### config.mk
export PLATFORM = ihp-sg13g2
export DESIGN_NAME = ili9341_tx_sched
export DESIGN_NICKNAME = d
export VERILOG_FILES = /design/src/rtl/ili9341_tx_sched.sv
export SDC_FILE = /design/constraint.sdc
export NUM_CORES = 1
export LEC_CHECK = 0
export ABC_CLOCK_PERIOD_IN_PS = 1400
export BUFFER_PORTS_ARGS = -buffer_cell sg13g2_buf_2
export CAP_MARGIN = 30
export CORE_MARGIN = 20
export CORE_UTILIZATION = 51
export DETAILED_ROUTE_END_ITERATION = 8
export PLACE_DENSITY = 0.69
export SYNTH_ARGS = -nofsm -noshare
export SYNTH_HDL_FRONTEND = slang
export SYNTH_SLANG_ARGS = --single-unit
### constraint.sdc
create_clock -name clk -period 1.4 [get_ports clk]
set_clock_uncertainty 0.05 [all_clocks]
set_input_delay 0.28 -clock clk [delete_from_list [all_inputs] [get_ports clk]]
set_output_delay 0.28 -clock clk [all_outputs]
set_load 0.1 [all_outputs]
### src/rtl/ili9341_tx_sched.sv
// ili9341_tx_sched: FIFO-buffered D/C+byte scheduler with CS framing and handshake watchdog
module ili9341_tx_sched #(
  parameter int DEPTH    = 16,
  parameter int CS_SETUP = 1,
  parameter int CS_HOLD  = 4,
  parameter int TIMEOUT  = 64
) (
  input  logic                     clk,
  input  logic                     rst,
  input  logic                     wr_en,
  input  logic                     wr_dc,
  input  logic [7:0]               wr_data,
  output logic                     full,
  output logic                     empty,
  output logic [$clog2(DEPTH):0]   level,
  output logic                     send,
  output logic [7:0]               tx_byte,
  output logic                     tx_dc,
  input  logic                     spi_done,
  output logic                     cs_n,
  output logic                     busy,
  output logic                     overflow,
  output logic                     timeout_err,
  input  logic                     err_clr
);
  localparam int AW = $clog2(DEPTH);
  localparam int LW = AW + 1;
  localparam int M1 = TIMEOUT > CS_HOLD ? TIMEOUT : CS_HOLD;
  localparam int CMAX = M1 > CS_SETUP ? M1 : CS_SETUP;
  localparam int CW = $clog2(CMAX + 1);
  localparam logic [CW-1:0] SET_L = CW'(CS_SETUP - 1);
  localparam logic [CW-1:0] HOLD_L = CW'(CS_HOLD);
  localparam logic [CW-1:0] TO_L = CW'(TIMEOUT - 1);
  typedef enum logic [2:0] {IDLE, SETUP, ISSUE, WAIT, HOLD} state_t;
  state_t state, state_n;
  logic [8:0] mem [DEPTH];
  logic [AW-1:0] wp, rp;
  logic [CW-1:0] cnt;
  logic push, pop, to_fire;
  assign full = level == LW'(DEPTH);
  assign empty = level == '0;
  assign push = wr_en & ~full;
  assign send = state == ISSUE;
  assign busy = state != IDLE;
  // next state; pops happen only on entry into ISSUE
  always_comb begin
    state_n = state;
    pop = 1'b0;
    to_fire = 1'b0;
    case (state)
      IDLE:  state_n = empty ? IDLE : SETUP;
      SETUP: if (cnt == SET_L) begin state_n = ISSUE; pop = 1'b1; end
      ISSUE: state_n = WAIT;
      WAIT:
        if (spi_done) begin
          state_n = empty ? HOLD : ISSUE;
          pop = ~empty;
        end else if (cnt == TO_L) begin
          state_n = IDLE;
          to_fire = 1'b1;
        end
      HOLD:
        if (!empty) begin
          state_n = ISSUE;
          pop = 1'b1;
        end else if (cnt == HOLD_L) state_n = IDLE;
      default: state_n = IDLE;
    endcase
  end
  // FIFO storage needs no reset; emptiness is tracked by level
  always_ff @(posedge clk)
    if (push) mem[wp] <= {wr_dc, wr_data};
  // state, counter, pointers, outputs and sticky errors
  always_ff @(posedge clk or negedge rst) begin
    if (!rst) begin
      state <= IDLE;
      cnt <= '0;
      wp <= '0;
      rp <= '0;
      level <= '0;
      cs_n <= 1'b1;
      tx_byte <= 8'h00;
      tx_dc <= 1'b0;
      overflow <= 1'b0;
      timeout_err <= 1'b0;
    end else begin
      state <= state_n;
      cnt <= (state_n != state) ? '0 : cnt + 1'b1;
      cs_n <= state_n == IDLE;
      wp <= push ? wp + 1'b1 : wp;
      rp <= pop ? rp + 1'b1 : rp;
      level <= level + LW'(push) - LW'(pop);
      {tx_dc, tx_byte} <= pop ? mem[rp] : {tx_dc, tx_byte};
      overflow <= err_clr ? 1'b0 : overflow | (wr_en & full);
      timeout_err <= err_clr ? 1'b0 : timeout_err | to_fire;
    end
  end
endmodule

==> results of run 1 <==
-- metrics by stage --
| step | TNS (ns) | hold WS [ns] | cells |
|---|---|---|---|
| CTS | -0.137 | 0.0662 | 842 |
| detailed placement | -0.107 | 0.232 | 776 |
| finish | -0.273 | 0.0813 | 849 |
| global placement | -0.0619 | 0.224 | 776 |
| floorplan | -8.37 | 0.248 | 708 |
| global route | -1.53 | 0.0658 | 849 |
-- critical path, cell delays in order (launching register included) --
cell	delay, ns
sg13g2_dfrbpq_2	0.18
sg13g2_nor4_2	0.16
sg13g2_buf_2	0.12
sg13g2_nor2b_2	0.15
sg13g2_buf_8	0.14
-- layer usage --
layer / wire length [um] / vias to the layer above / part of all wire (%) / GRT usage, %
Metal1: - / 2638 / - / -
Metal2: 13000 / 2272 / 52 / 18.3
Metal3: 11600 / 61 / 46 / 12.7
Metal4: 397 / 0 / 1.6 / 0.0493
Metal5: 0 / - / 0 / 0
-- timing repair --
action                     CTS  global route
gates resized for setup      8            22
pin swaps                    2             4
setup endpoints to repair    2           106
setup buffers                3             8
hold buffers                 1             0
hold endpoints to repair     2             0
-- synth_stat cells --
master	number
sg13g2_buf_1	29
sg13g2_nor4_1	1
sg13g2_a21o_1	1
sg13g2_mux4_1	45
sg13g2_tiehi	1
sg13g2_dfrbpq_1	179
sg13g2_nand3_1	8
sg13g2_xnor2_1	11
sg13g2_a221oi_1	1
sg13g2_nand2b_1	2
sg13g2_nor2_1	17
sg13g2_or3_1	2
sg13g2_a21oi_1	7
sg13g2_nand2_1	20
sg13g2_inv_1	11
sg13g2_xor2_1	6
sg13g2_and4_1	1
sg13g2_buf_4	10
sg13g2_a21oi_2	1
sg13g2_buf_8	2
sg13g2_and2_1	7
sg13g2_nor2b_1	5
sg13g2_and3_1	1
sg13g2_nor2b_2	1
sg13g2_nor4_2	2
sg13g2_or2_1	2
sg13g2_nor3_1	6
sg13g2_or4_1	1
sg13g2_nand4_1	3
sg13g2_mux2_1	158
sg13g2_a22oi_1	2
sg13g2_o21ai_1	5
sg13g2_buf_2	17
-- registers in the layout, indices dropped and copies added (netlist names), 3 cells and up --
name     cells
wp           4
rp           4
state        3
cnt          7
level        5
tx_byte      8
mem        144
-- worst max path at each step --
| stage | end | from | slack [ns] |
|---|---|---|---|
| final | empty | level[2]$_DFF_PN0_ | -0.05 |
| after global routing | empty | level[2]$_DFF_PN0_ | -0.12 |
| after CTS | empty | level[0]$_DFF_PN0_ | -0.08 |
| after detailed placement | mem[11][2]$_DFFE_PP_ | wr_en | -0.02 |
| after global placement | mem[11][3]$_DFFE_PP_ | wr_en | -0.01 |
| after floorplan | level[1]$_DFF_PN0_ | level[0]$_DFF_PN0_ | -0.36 |
-- power by group --
group          internal [mW]  switching, mW  total (mW)
clock                   3.42           1.61        5.03
combinational           3.80           2.90        6.70
sequential              10.2          0.946        11.1
total                   17.4           5.45        22.9
-- cell families (layout without fill, tap and decap cells) --
kind of cell	after synthesis	in the layout	share of synthesized area, %
other	1	144	0.0481
buffers and inverters	69	210	4.09
muxes	203	203	30.3
xor gates and xnor gates	17	17	1.63
AOI/OAI and AO/OA	17	17	1.14
DFF	179	179	58.1
and+or+nand+nor	79	79	4.69
-- final cells by class --
cell class | count | area (sq um) | share of cell area, %
Clock buffer | 49 | 1500 | 8.02
Timing Repair Buffer | 137 | 1540 | 8.22
Inverter | 11 | 61.7 | 0.329
Clock inverter | 13 | 70.8 | 0.377
Sequential cell | 179 | 8780 | 46.8
Multi-Input combinational cell | 316 | 5750 | 30.7
Tie cell | 144 | 1050 | 5.57
==> metrics.log, run 1 <==
INFO  metric preCtsSetupSlack = -0.0204 ns
INFO  metric post_synth_main_area_contributors = sg13g2_dfrbpq_1, sg13g2_mux2_1, sg13g2_mux4_1, sg13g2_buf_1, sg13g2_xnor2_1
INFO  metric io_pins = 35
INFO  metric critical_path.endpoint_type = primary output
INFO  metric portBuffers = 34
INFO  metric ys_types = 33
INFO  metric timing_max_transition_violations_final = 0
INFO  metric drc = 0
INFO  metric reg2regPathDepth = 10
INFO  metric min_delay_worst_endpoint = mem[13][1]$_DFFE_PP_
INFO  metric r2r-end = tx_byte[6]$_DFFE_PN0P_
INFO  metric post-dp-hpwl = about 19000 um
INFO  metric grt_first_pass_wirelength = between 30000 and 40000 um
INFO  metric post_layout_instance_area = ~19000 sq um
INFO  metric ys_seq_area_share = 58.1%
INFO  metric cts-buffers-inserted = 49
INFO  metric ys_ff_latch = 179
INFO  metric failed_checks = max-fanout violations, negative setup slack
INFO  metric crit_type = flop to primary output
INFO  metric cts_tree = built
INFO  metric detailed_place.area = 16900 sq um
INFO  metric setup_viol = 10
INFO  metric row_count = 44
INFO  metric setup_ws = -0.0475 ns
INFO  metric grt_setup_unrepaired = true
INFO  metric reported_max_cap_violation_count = 0
INFO  metric cts.root.buffer_cell = sg13g2_buf_8
INFO  metric chipHeight = between 200 and 250 um
INFO  metric first_global_vias = between 5k and 6k
INFO  metric worstHoldPathCells = 2
INFO  metric pin_count_of_the_biggest_net_entering_global_routing = 17
INFO  metric postLayoutCoreUtil = between 60% and 70%
INFO  metric cp.required = 1.07 ns
INFO  metric timing.final.crit_share = 103%
INFO  metric final_cell_mix = sg13g2_dfrbpq_1, sg13g2_mux2_1, sg13g2_tiehi
INFO  metric layout_min_cycle_time = approximately 1.4 ns
INFO  metric detailroute.via_count = 4971
INFO  metric cts_sinks = ~180
INFO  metric routed_wl = 25000 um
INFO  metric power_density = ~1200 nW/um^2
INFO  metric clkLatencyLatePin = around 0.37 ns
INFO  metric detail_route.wl_per_cell = 29.4 um
INFO  metric vdd.ir_drop.worst = 0.0131 V
INFO  metric dr.first_iter.drc_count = 200
INFO  metric final_net_count = 852
INFO  metric grt_antenna_before_repair = 0
INFO  metric layout-area-overhead-vs-synth = 24.2%
INFO  metric yosys_warnings = 1
INFO  metric hold_path_startpoint = wr_data[1]
INFO  metric post_synth_instance_area = roughly 15000 sq um
INFO  metric postSynthCellCount = 565
INFO  metric p_leak = 767 nW
INFO  metric hold_crit_class = primary input to flop
INFO  metric worstPathMaxFanout = 3
INFO  metric setup.reg_to_reg.worst_slack = -0.05 ns
INFO  metric synthDominantCellAreaShare = a little under 60%
INFO  metric post-layout-total-power = roughly 23 mW
INFO  metric final_common_cell = sg13g2_dfrbpq_1
INFO  metric die-area = approximately 45000 sq um
INFO  metric mean_area_per_synthesized_cell = around 27 sq um
INFO  metric vias_per_cell = between 5 and 6
INFO  metric result_of_the_run = finished, violations left
INFO  metric num_tap_cells = 0
INFO  metric regToRegStartpoint = level[2]$_DFF_PN0_
INFO  metric grt_overflow_total = 0
INFO  metric timing.critical_path.from_type = flop
INFO  metric core = 28600 sq um
INFO  metric insertedDiodeCount = 0
INFO  metric globalplace.congestion = roughly 0.5
INFO  metric clock_path_buffers = 3
INFO  metric clkSlewWorstSetupHoldPaths = ~0.030 ns
INFO  metric floorplan.die.width = 212 um
INFO  metric fmax = ~690 MHz
INFO  metric drt.antenna.violating_nets = 0
INFO  metric yosysTopAreaCell = sg13g2_dfrbpq_1
INFO  metric tightestPinTransition = slightly below 0.3 ns
INFO  metric max-slew-margin-rel = around nine tenths
INFO  metric number_of_optimization_iterations_in_the_first_detailed_route_pass = 4
INFO  metric fillers = 1262
INFO  metric grt_util_all_layers = roughly 7.6%
INFO  metric critical_path_arrival = roughly 1.1 ns
INFO  metric pins_over_their_fanout_limit = 1
INFO  metric cts_max_level = 5
INFO  metric final_layout_size_suffix_gt1_share = ~18%
INFO  metric initial_utilization = a little over half
INFO  metric final-hold-violation-count = 0
(Power assumes the default switching activity.)
==> run 2, diff against run 1 <==
Settings changed: SETUP_SLACK_MARGIN set to 0.2.
==> run 2 against run 1 <==
  * The flow finishes with violations (max-fanout violations)
  * Wire length up 8.9%
  * Combinational power up 11%
  * Clock-buffer cell count unchanged
  * Largest power group unchanged
  * Highest routed layer is now Metal5
==> metrics.log, run 2 (same netlist as run 1, synthesis figures left out) <==
INFO  metric hold_crit_class = primary input to flop
INFO  metric layout-area-overhead-vs-synth = 29.6%
INFO  metric cts-buffers-inserted = ~50
INFO  metric max-slew-margin-rel = between 80% and 90%
INFO  metric setup_viol = 0
INFO  metric drc = 0
INFO  metric global_route.usage.metal3 = 13.2%
INFO  metric reg.largest.list = mem x144, tx_byte x8, cnt x7
INFO  metric crit_chain = nor4_2, buf_1, buf_1, a21o_2, buf_8, nor4_2, buf_8, mux2_1
INFO  metric most_congested_layer_reported_by_global_routing = Metal2
INFO  metric fillers = around 1.2k
INFO  metric final_cell_mix = sg13g2_dfrbpq_1, sg13g2_mux2_1, sg13g2_tiehi
INFO  metric insertedDiodeCount = 0
INFO  metric routed_wl = around 27000 um
INFO  metric detailed_place.area = around 17000 sq um
INFO  metric layout_min_cycle_time = ~1.4 ns
INFO  metric critical_path_arrival = ~1.6 ns
INFO  metric cpLargestDelayFamily = buffers and inverters
INFO  metric area.sequential = between 8000 and 9000 sq um
INFO  metric worstPathBufferInverterCount = 4
INFO  metric cts_max_level = 5
INFO  metric result_of_the_run = finished, violations left
INFO  metric portBuffers = 34
INFO  metric metal3_wirelength = between 10000 and 15000 um
INFO  metric reported_max_cap_violation_count = 0
INFO  metric cp.required = approximately 1.6 ns
INFO  metric grt_first_pass_wirelength = 41000 um
INFO  metric register_bank_with_the_most_flops = mem
INFO  metric vias_per_cell = just under 6
INFO  metric globalplace.congestion = 0.481
INFO  metric post-dp-hpwl = 19100 um
INFO  metric post_layout_instance_area = 19600 sq um
INFO  metric globalRoutemetal2Util = 19.8%
INFO  metric chipHeight = 212 um
INFO  metric dr.first_iter.drc_count = 180
INFO  metric grt_util_all_layers = between 8 and 9%
INFO  metric failed_checks = max-fanout violations
INFO  metric grt_overflow_total = 0
INFO  metric gr-usage-metal4 = 0.128%
INFO  metric timing.critical_path.from_type = flop
INFO  metric metal2_length = approximately 14000 um
INFO  metric vdd.ir_drop.worst = between 0.01 and 0.015 V
INFO  metric postLayoutCoreUtil = between 60% and 70%
INFO  metric row_count = 44
INFO  metric grt_setup_unrepaired = true
INFO  metric p_leak = around 730 nW
INFO  metric final_net_count = just under 900
INFO  metric num_tap_cells = 0
INFO  metric clkLatencyLatePin = 0.37 ns
INFO  metric final_common_cell = sg13g2_dfrbpq_1
INFO  metric fmax = 722 MHz
INFO  metric clock_path_buffers = 3
INFO  metric tightestPinTransition = roughly 0.32 ns
INFO  metric cts_sinks = roughly 180
INFO  metric io_pins = 35
INFO  metric initial_utilization = ~53%
INFO  metric detailroute.via_count = around 5.2k
INFO  metric max_stage_delay = 0.22 ns
INFO  metric first_global_vias = 5689
INFO  metric timing.final.crit_share = 98.9%
INFO  metric crit_type = flop to flop
INFO  metric metal4RoutedLength = between 600 and 700 um
INFO  metric core = roughly 29000 sq um
INFO  metric cts.root.buffer_cell = sg13g2_buf_8
INFO  metric clkSlewWorstSetupHoldPaths = around 0.030 ns
INFO  metric pins_over_their_fanout_limit = 1
INFO  metric die-area = 45000 sq um
INFO  metric power_density = roughly 1200 nW/um^2
INFO  metric largest_register_ff_count = approximately 140
INFO  metric final-hold-violation-count = 0
INFO  metric timing_max_transition_violations_final = 0
INFO  metric number_of_optimization_iterations_in_the_first_detailed_route_pass = 4
INFO  metric multiInputGateArea = approximately 5900 sq um
INFO  metric cts_tree = built
INFO  metric floorplan.die.width = between 200 and 250 um
INFO  metric detail_route.wl_per_cell = between 30 and 40 um
INFO  metric drt.antenna.violating_nets = 0
INFO  metric worstPathMaxFanout = 7
INFO  metric grt_antenna_before_repair = 0
INFO  metric pin_count_of_the_biggest_net_entering_global_routing = 17
INFO  metric critical_path.endpoint_type = flop
INFO  metric setup_tns = 0 ns
INFO  metric final_layout_size_suffix_gt1_share = between 20% and 30%
INFO  metric crit_path_top_delay_cell = sg13g2_nor4_2
-- run 2: cell types whose count changed in the layout (fill, tap and decap cells not counted), sizes merged --
cell	delta
buf	+33
-- run 2: final timing paths --
kind                       cells after the start                endpoint                from  slack (ns)
max                                            8    mem[13][4]$_DFFE_PP_  level[0]$_DFF_PN0_        0.02
min                                            2    mem[13][6]$_DFFE_PP_          wr_data[6]        0.07
max reg2reg                                    8    mem[13][4]$_DFFE_PP_  level[0]$_DFF_PN0_        0.02
min reg2reg                                    2      overflow$_DFF_PN0_  overflow$_DFF_PN0_        0.23
max in group asynchronous                      2  tx_byte[7]$_DFFE_PN0P_                 rst        0.88
min in group asynchronous                      2   timeout_err$_DFF_PN0_                 rst        0.24
-- run 2: repair_timing --
action | 4_1_cts | 5_1_grt
hold buffers | 1 | 0
setup buffers | 26 | 14
hold endpoints to repair | 2 | 0
resized for setup | 81 | 51
setup endpoints to repair | 168 | 184
pin swaps | 14 | 26
-- run 2: per-layer routing --
| metal | vias up | part of all wire (%) |
|---|---|---|
| Metal1 | 2706 | - |
| Metal3 | 83 | 44 |
| Metal4 | 4 | 2.3 |
| Metal2 | 2404 | 53 |
| Metal5 | - | 0.037 |
-- run 2: stage by stage --
step	cells	setup slack, ns	total power [mW]	hold slack (ns)
floorplan	708	-0.362	16.2	0.248
global placement	779	0.0507	17.6	0.220
detailed placement	779	0.0196	17.7	0.224
CTS	868	0.00853	23.3	0.0494
global route	882	-0.0378	24.5	0.0506
finish	882	0.0156	23.6	0.0722
-- run 2: layout make-up --
cell class | instances | share of cell area (%)
Clock inverter | 13 | 0.362
Clock buffer | 49 | 7.69
Sequential cell | 179 | 44.9
Timing Repair Buffer | 170 | 11.2
Tie cell | 144 | 5.34
Inverter | 11 | 0.399
Multi-Input combinational cell | 316 | 30.0
-- run 2: where the power goes --
group,internal [mW],switching (mW)
Combinational,4.27,3.15
Sequential,10.2,0.937
Clock,3.42,1.64
==> run 3, diff against run 2 <==
Settings changed: SETUP_SLACK_MARGIN 0.2 to 0.15.
==> run 3 against run 2 <==
  * Sequential share of layout area rose by 0.53 points
  * Core utilization fell by 0.82 points
  * Via count fell by 2.4%
  * Critical path type is now flop to primary output
  * Largest power group unchanged
  * Global-route usage fell by 0.44 points
  * The run ends with max-fanout violations, negative setup slack unresolved
==> metrics.log, run 3 (same netlist as run 1, synthesis figures left out) <==
INFO  metric result_of_the_run = finished, violations left
INFO  metric failed_checks = max-fanout violations, negative setup slack
INFO  metric critical_path_arrival = 1.10 ns
INFO  metric drt.antenna.violating_nets = 0
INFO  metric area.sequential = between 8000 and 9000 sq um
INFO  metric row_count = 44
INFO  metric core = roughly 29000 sq um
INFO  metric worstPathMaxFanout = 3
INFO  metric tightestPinTransition = approximately 0.31 ns
INFO  metric portBuffers = 34
INFO  metric initial_utilization = 52.8%
INFO  metric pin_count_of_the_biggest_net_entering_global_routing = 17
INFO  metric insertedDiodeCount = 0
INFO  metric timing.critical_path.from_type = flop
INFO  metric globalplace.congestion = between 0.4 and 0.5
INFO  metric vias_per_cell = about 5.9
INFO  metric regToRegStartpoint = level[3]$_DFF_PN0_
INFO  metric crit_type = flop to primary output
INFO  metric cts_sinks = between 150 and 200
INFO  metric dr.first_iter.drc_count = about 170
INFO  metric reported_max_cap_violation_count = 0
INFO  metric setup_viol = 4
INFO  metric floorplan.die.width = about 210 um
INFO  metric setup_ws = -0.0320 ns
INFO  metric first_global_vias = between 5k and 6k
INFO  metric final_common_cell = sg13g2_dfrbpq_1
INFO  metric cts_max_level = 5
INFO  metric detailroute.via_count = just over 5k
INFO  metric detail_route.wl_per_cell = about 30 um
INFO  metric post_layout_instance_area = roughly 19000 sq um
INFO  metric dp_cells = between 700 and 800
INFO  metric final_layout_size_suffix_gt1_share = ~23%
INFO  metric io_pins = 35
INFO  metric max_stage_delay = ~0.18 ns
INFO  metric final_cell_mix = sg13g2_dfrbpq_1, sg13g2_mux2_1, sg13g2_tiehi
INFO  metric grt_antenna_before_repair = 0
INFO  metric chipHeight = about 210 um
INFO  metric final_net_count = 868
INFO  metric grt_overflow_total = 0
INFO  metric max-slew-margin-rel = between 80 and 90%
INFO  metric grt_util_all_layers = 7.66%
INFO  metric crit_path_top_delay_cell = sg13g2_dfrbpq_2
INFO  metric reg2regPathDepth = 8
INFO  metric fmax = approximately 700 MHz
INFO  metric detailed_place.area = approximately 17000 sq um
INFO  metric hold_crit_class = primary input to flop
INFO  metric cts.root.buffer_cell = sg13g2_buf_8
INFO  metric setup.reg_to_reg.worst_slack = -0.01 ns
INFO  metric number_of_optimization_iterations_in_the_first_detailed_route_pass = 4
INFO  metric postLayoutCoreUtil = 67.7%
INFO  metric layout-area-overhead-vs-synth = 28.1%
INFO  metric p_leak = around 750 nW
INFO  metric layout_min_cycle_time = 1.43 ns
INFO  metric cts-buffers-inserted = just under 50
INFO  metric fillers = about 1.2k
INFO  metric multiInputGateArea = around 5900 sq um
INFO  metric r2r-end = level[3]$_DFF_PN0_
INFO  metric final-hold-violation-count = 0
INFO  metric vdd.ir_drop.worst = around 0.023 V
INFO  metric timing_max_transition_violations_final = 0
INFO  metric die-area = 45000 sq um
INFO  metric routed_wl = roughly 26000 um
INFO  metric crit_chain = nor4_2, buf_2, nor2b_2, buf_8
INFO  metric largest_register_ff_count = around 140
INFO  metric clkLatencyLatePin = about 0.37 ns
INFO  metric grt_first_pass_wirelength = roughly 39000 um
INFO  metric worstHoldPathCells = 2
INFO  metric critical_path.endpoint_type = primary output
INFO  metric clkSlewWorstSetupHoldPaths = 0.03 ns
INFO  metric reg.largest.list = mem x144, tx_byte x8, cnt x7
INFO  metric pins_over_their_fanout_limit = 1
INFO  metric hold_path_startpoint = wr_data[5]
INFO  metric final-instance-count-excl-fill = slightly below 900
INFO  metric timing.final.crit_share = 102%
INFO  metric register_bank_with_the_most_flops = mem
INFO  metric power_density = between 1000 and 1500 nW/um^2
INFO  metric cts_tree = built
INFO  metric cp.required = ~1.1 ns
INFO  metric clock_path_buffers = 3
INFO  metric grt_setup_unrepaired = true
INFO  metric min_delay_worst_endpoint = mem[2][5]$_DFFE_PP_
INFO  metric num_tap_cells = 0
INFO  metric post-dp-hpwl = ~19000 um
INFO  metric drc = 0
-- run 3: power by group --
part	internal [mW]	switching (mW)
Clock	3.42	1.64
Combinational	4.10	3.01
Sequential	10.2	0.997
-- run 3: repair_timing --
item,in CTS,in global routing
endpoints found under the hold margin,2,0
setup endpoints to repair,158,178
pin swaps,7,22
setup buffers,16,15
gates resized for setup,72,51
hold buffers,1,0
-- run 3: how the worst max path moves through the flow --
| stage | endpoint | start | slack (ns) | cells after the start |
|---|---|---|---|---|
| after floorplan | level[1]$_DFF_PN0_ | level[0]$_DFF_PN0_ | -0.36 | 7 |
| after CTS | empty | level[2]$_DFF_PN0_ | -0.03 | 4 |
| final | empty | level[3]$_DFF_PN0_ | -0.03 | 4 |
| after detailed placement | mem[12][2]$_DFFE_PP_ | wr_en | -0.05 | 7 |
| after global placement | mem[12][8]$_DFFE_PP_ | wr_en | 0.02 | 7 |
| after global routing | level[3]$_DFF_PN0_ | level[3]$_DFF_PN0_ | -0.09 | 8 |
-- run 3: through the flow --
stage,setup slack [ns],power (mW),hold slack [ns],setup TNS [ns]
floorplan,-0.363,16.2,0.248,-8.86
global placement,0.0218,17.5,0.223,0
detailed placement,-0.0538,17.7,0.240,-0.423
CTS,-0.0310,23.1,0.0543,-0.0659
global route,-0.0923,24.3,0.0511,-1.12
finish,-0.0320,23.4,0.0735,-0.0453
-- run 3: layout make-up --
type / count / area share (%)
Clock buffer: 49 / 7.78
Clock inverter: 13 / 0.366
Inverter: 11 / 0.366
Multi-Input combinational cell: 316 / 30.3
Sequential cell: 179 / 45.5
Tie cell: 144 / 5.40
Timing Repair Buffer: 153 / 10.3
-- run 3: per-layer routing --
| layer | GRT usage (%) | routed length, um | up-vias |
|---|---|---|---|
| Metal2 | 18.3 | 13200 | 2310 |
| Metal5 | 0 | 0 | - |
| Metal1 | - | - | 2665 |
| Metal3 | 12.8 | 11900 | 96 |
| Metal4 | 0.188 | 597 | 0 |
-- run 3: worst max-delay path, delay by kind of cell, from the launching register on --
kind                   cells  cell delay (ns)
AND/OR/NAND/NOR            2             0.30
buffers and inverters      2             0.25
flip-flops                 1             0.18
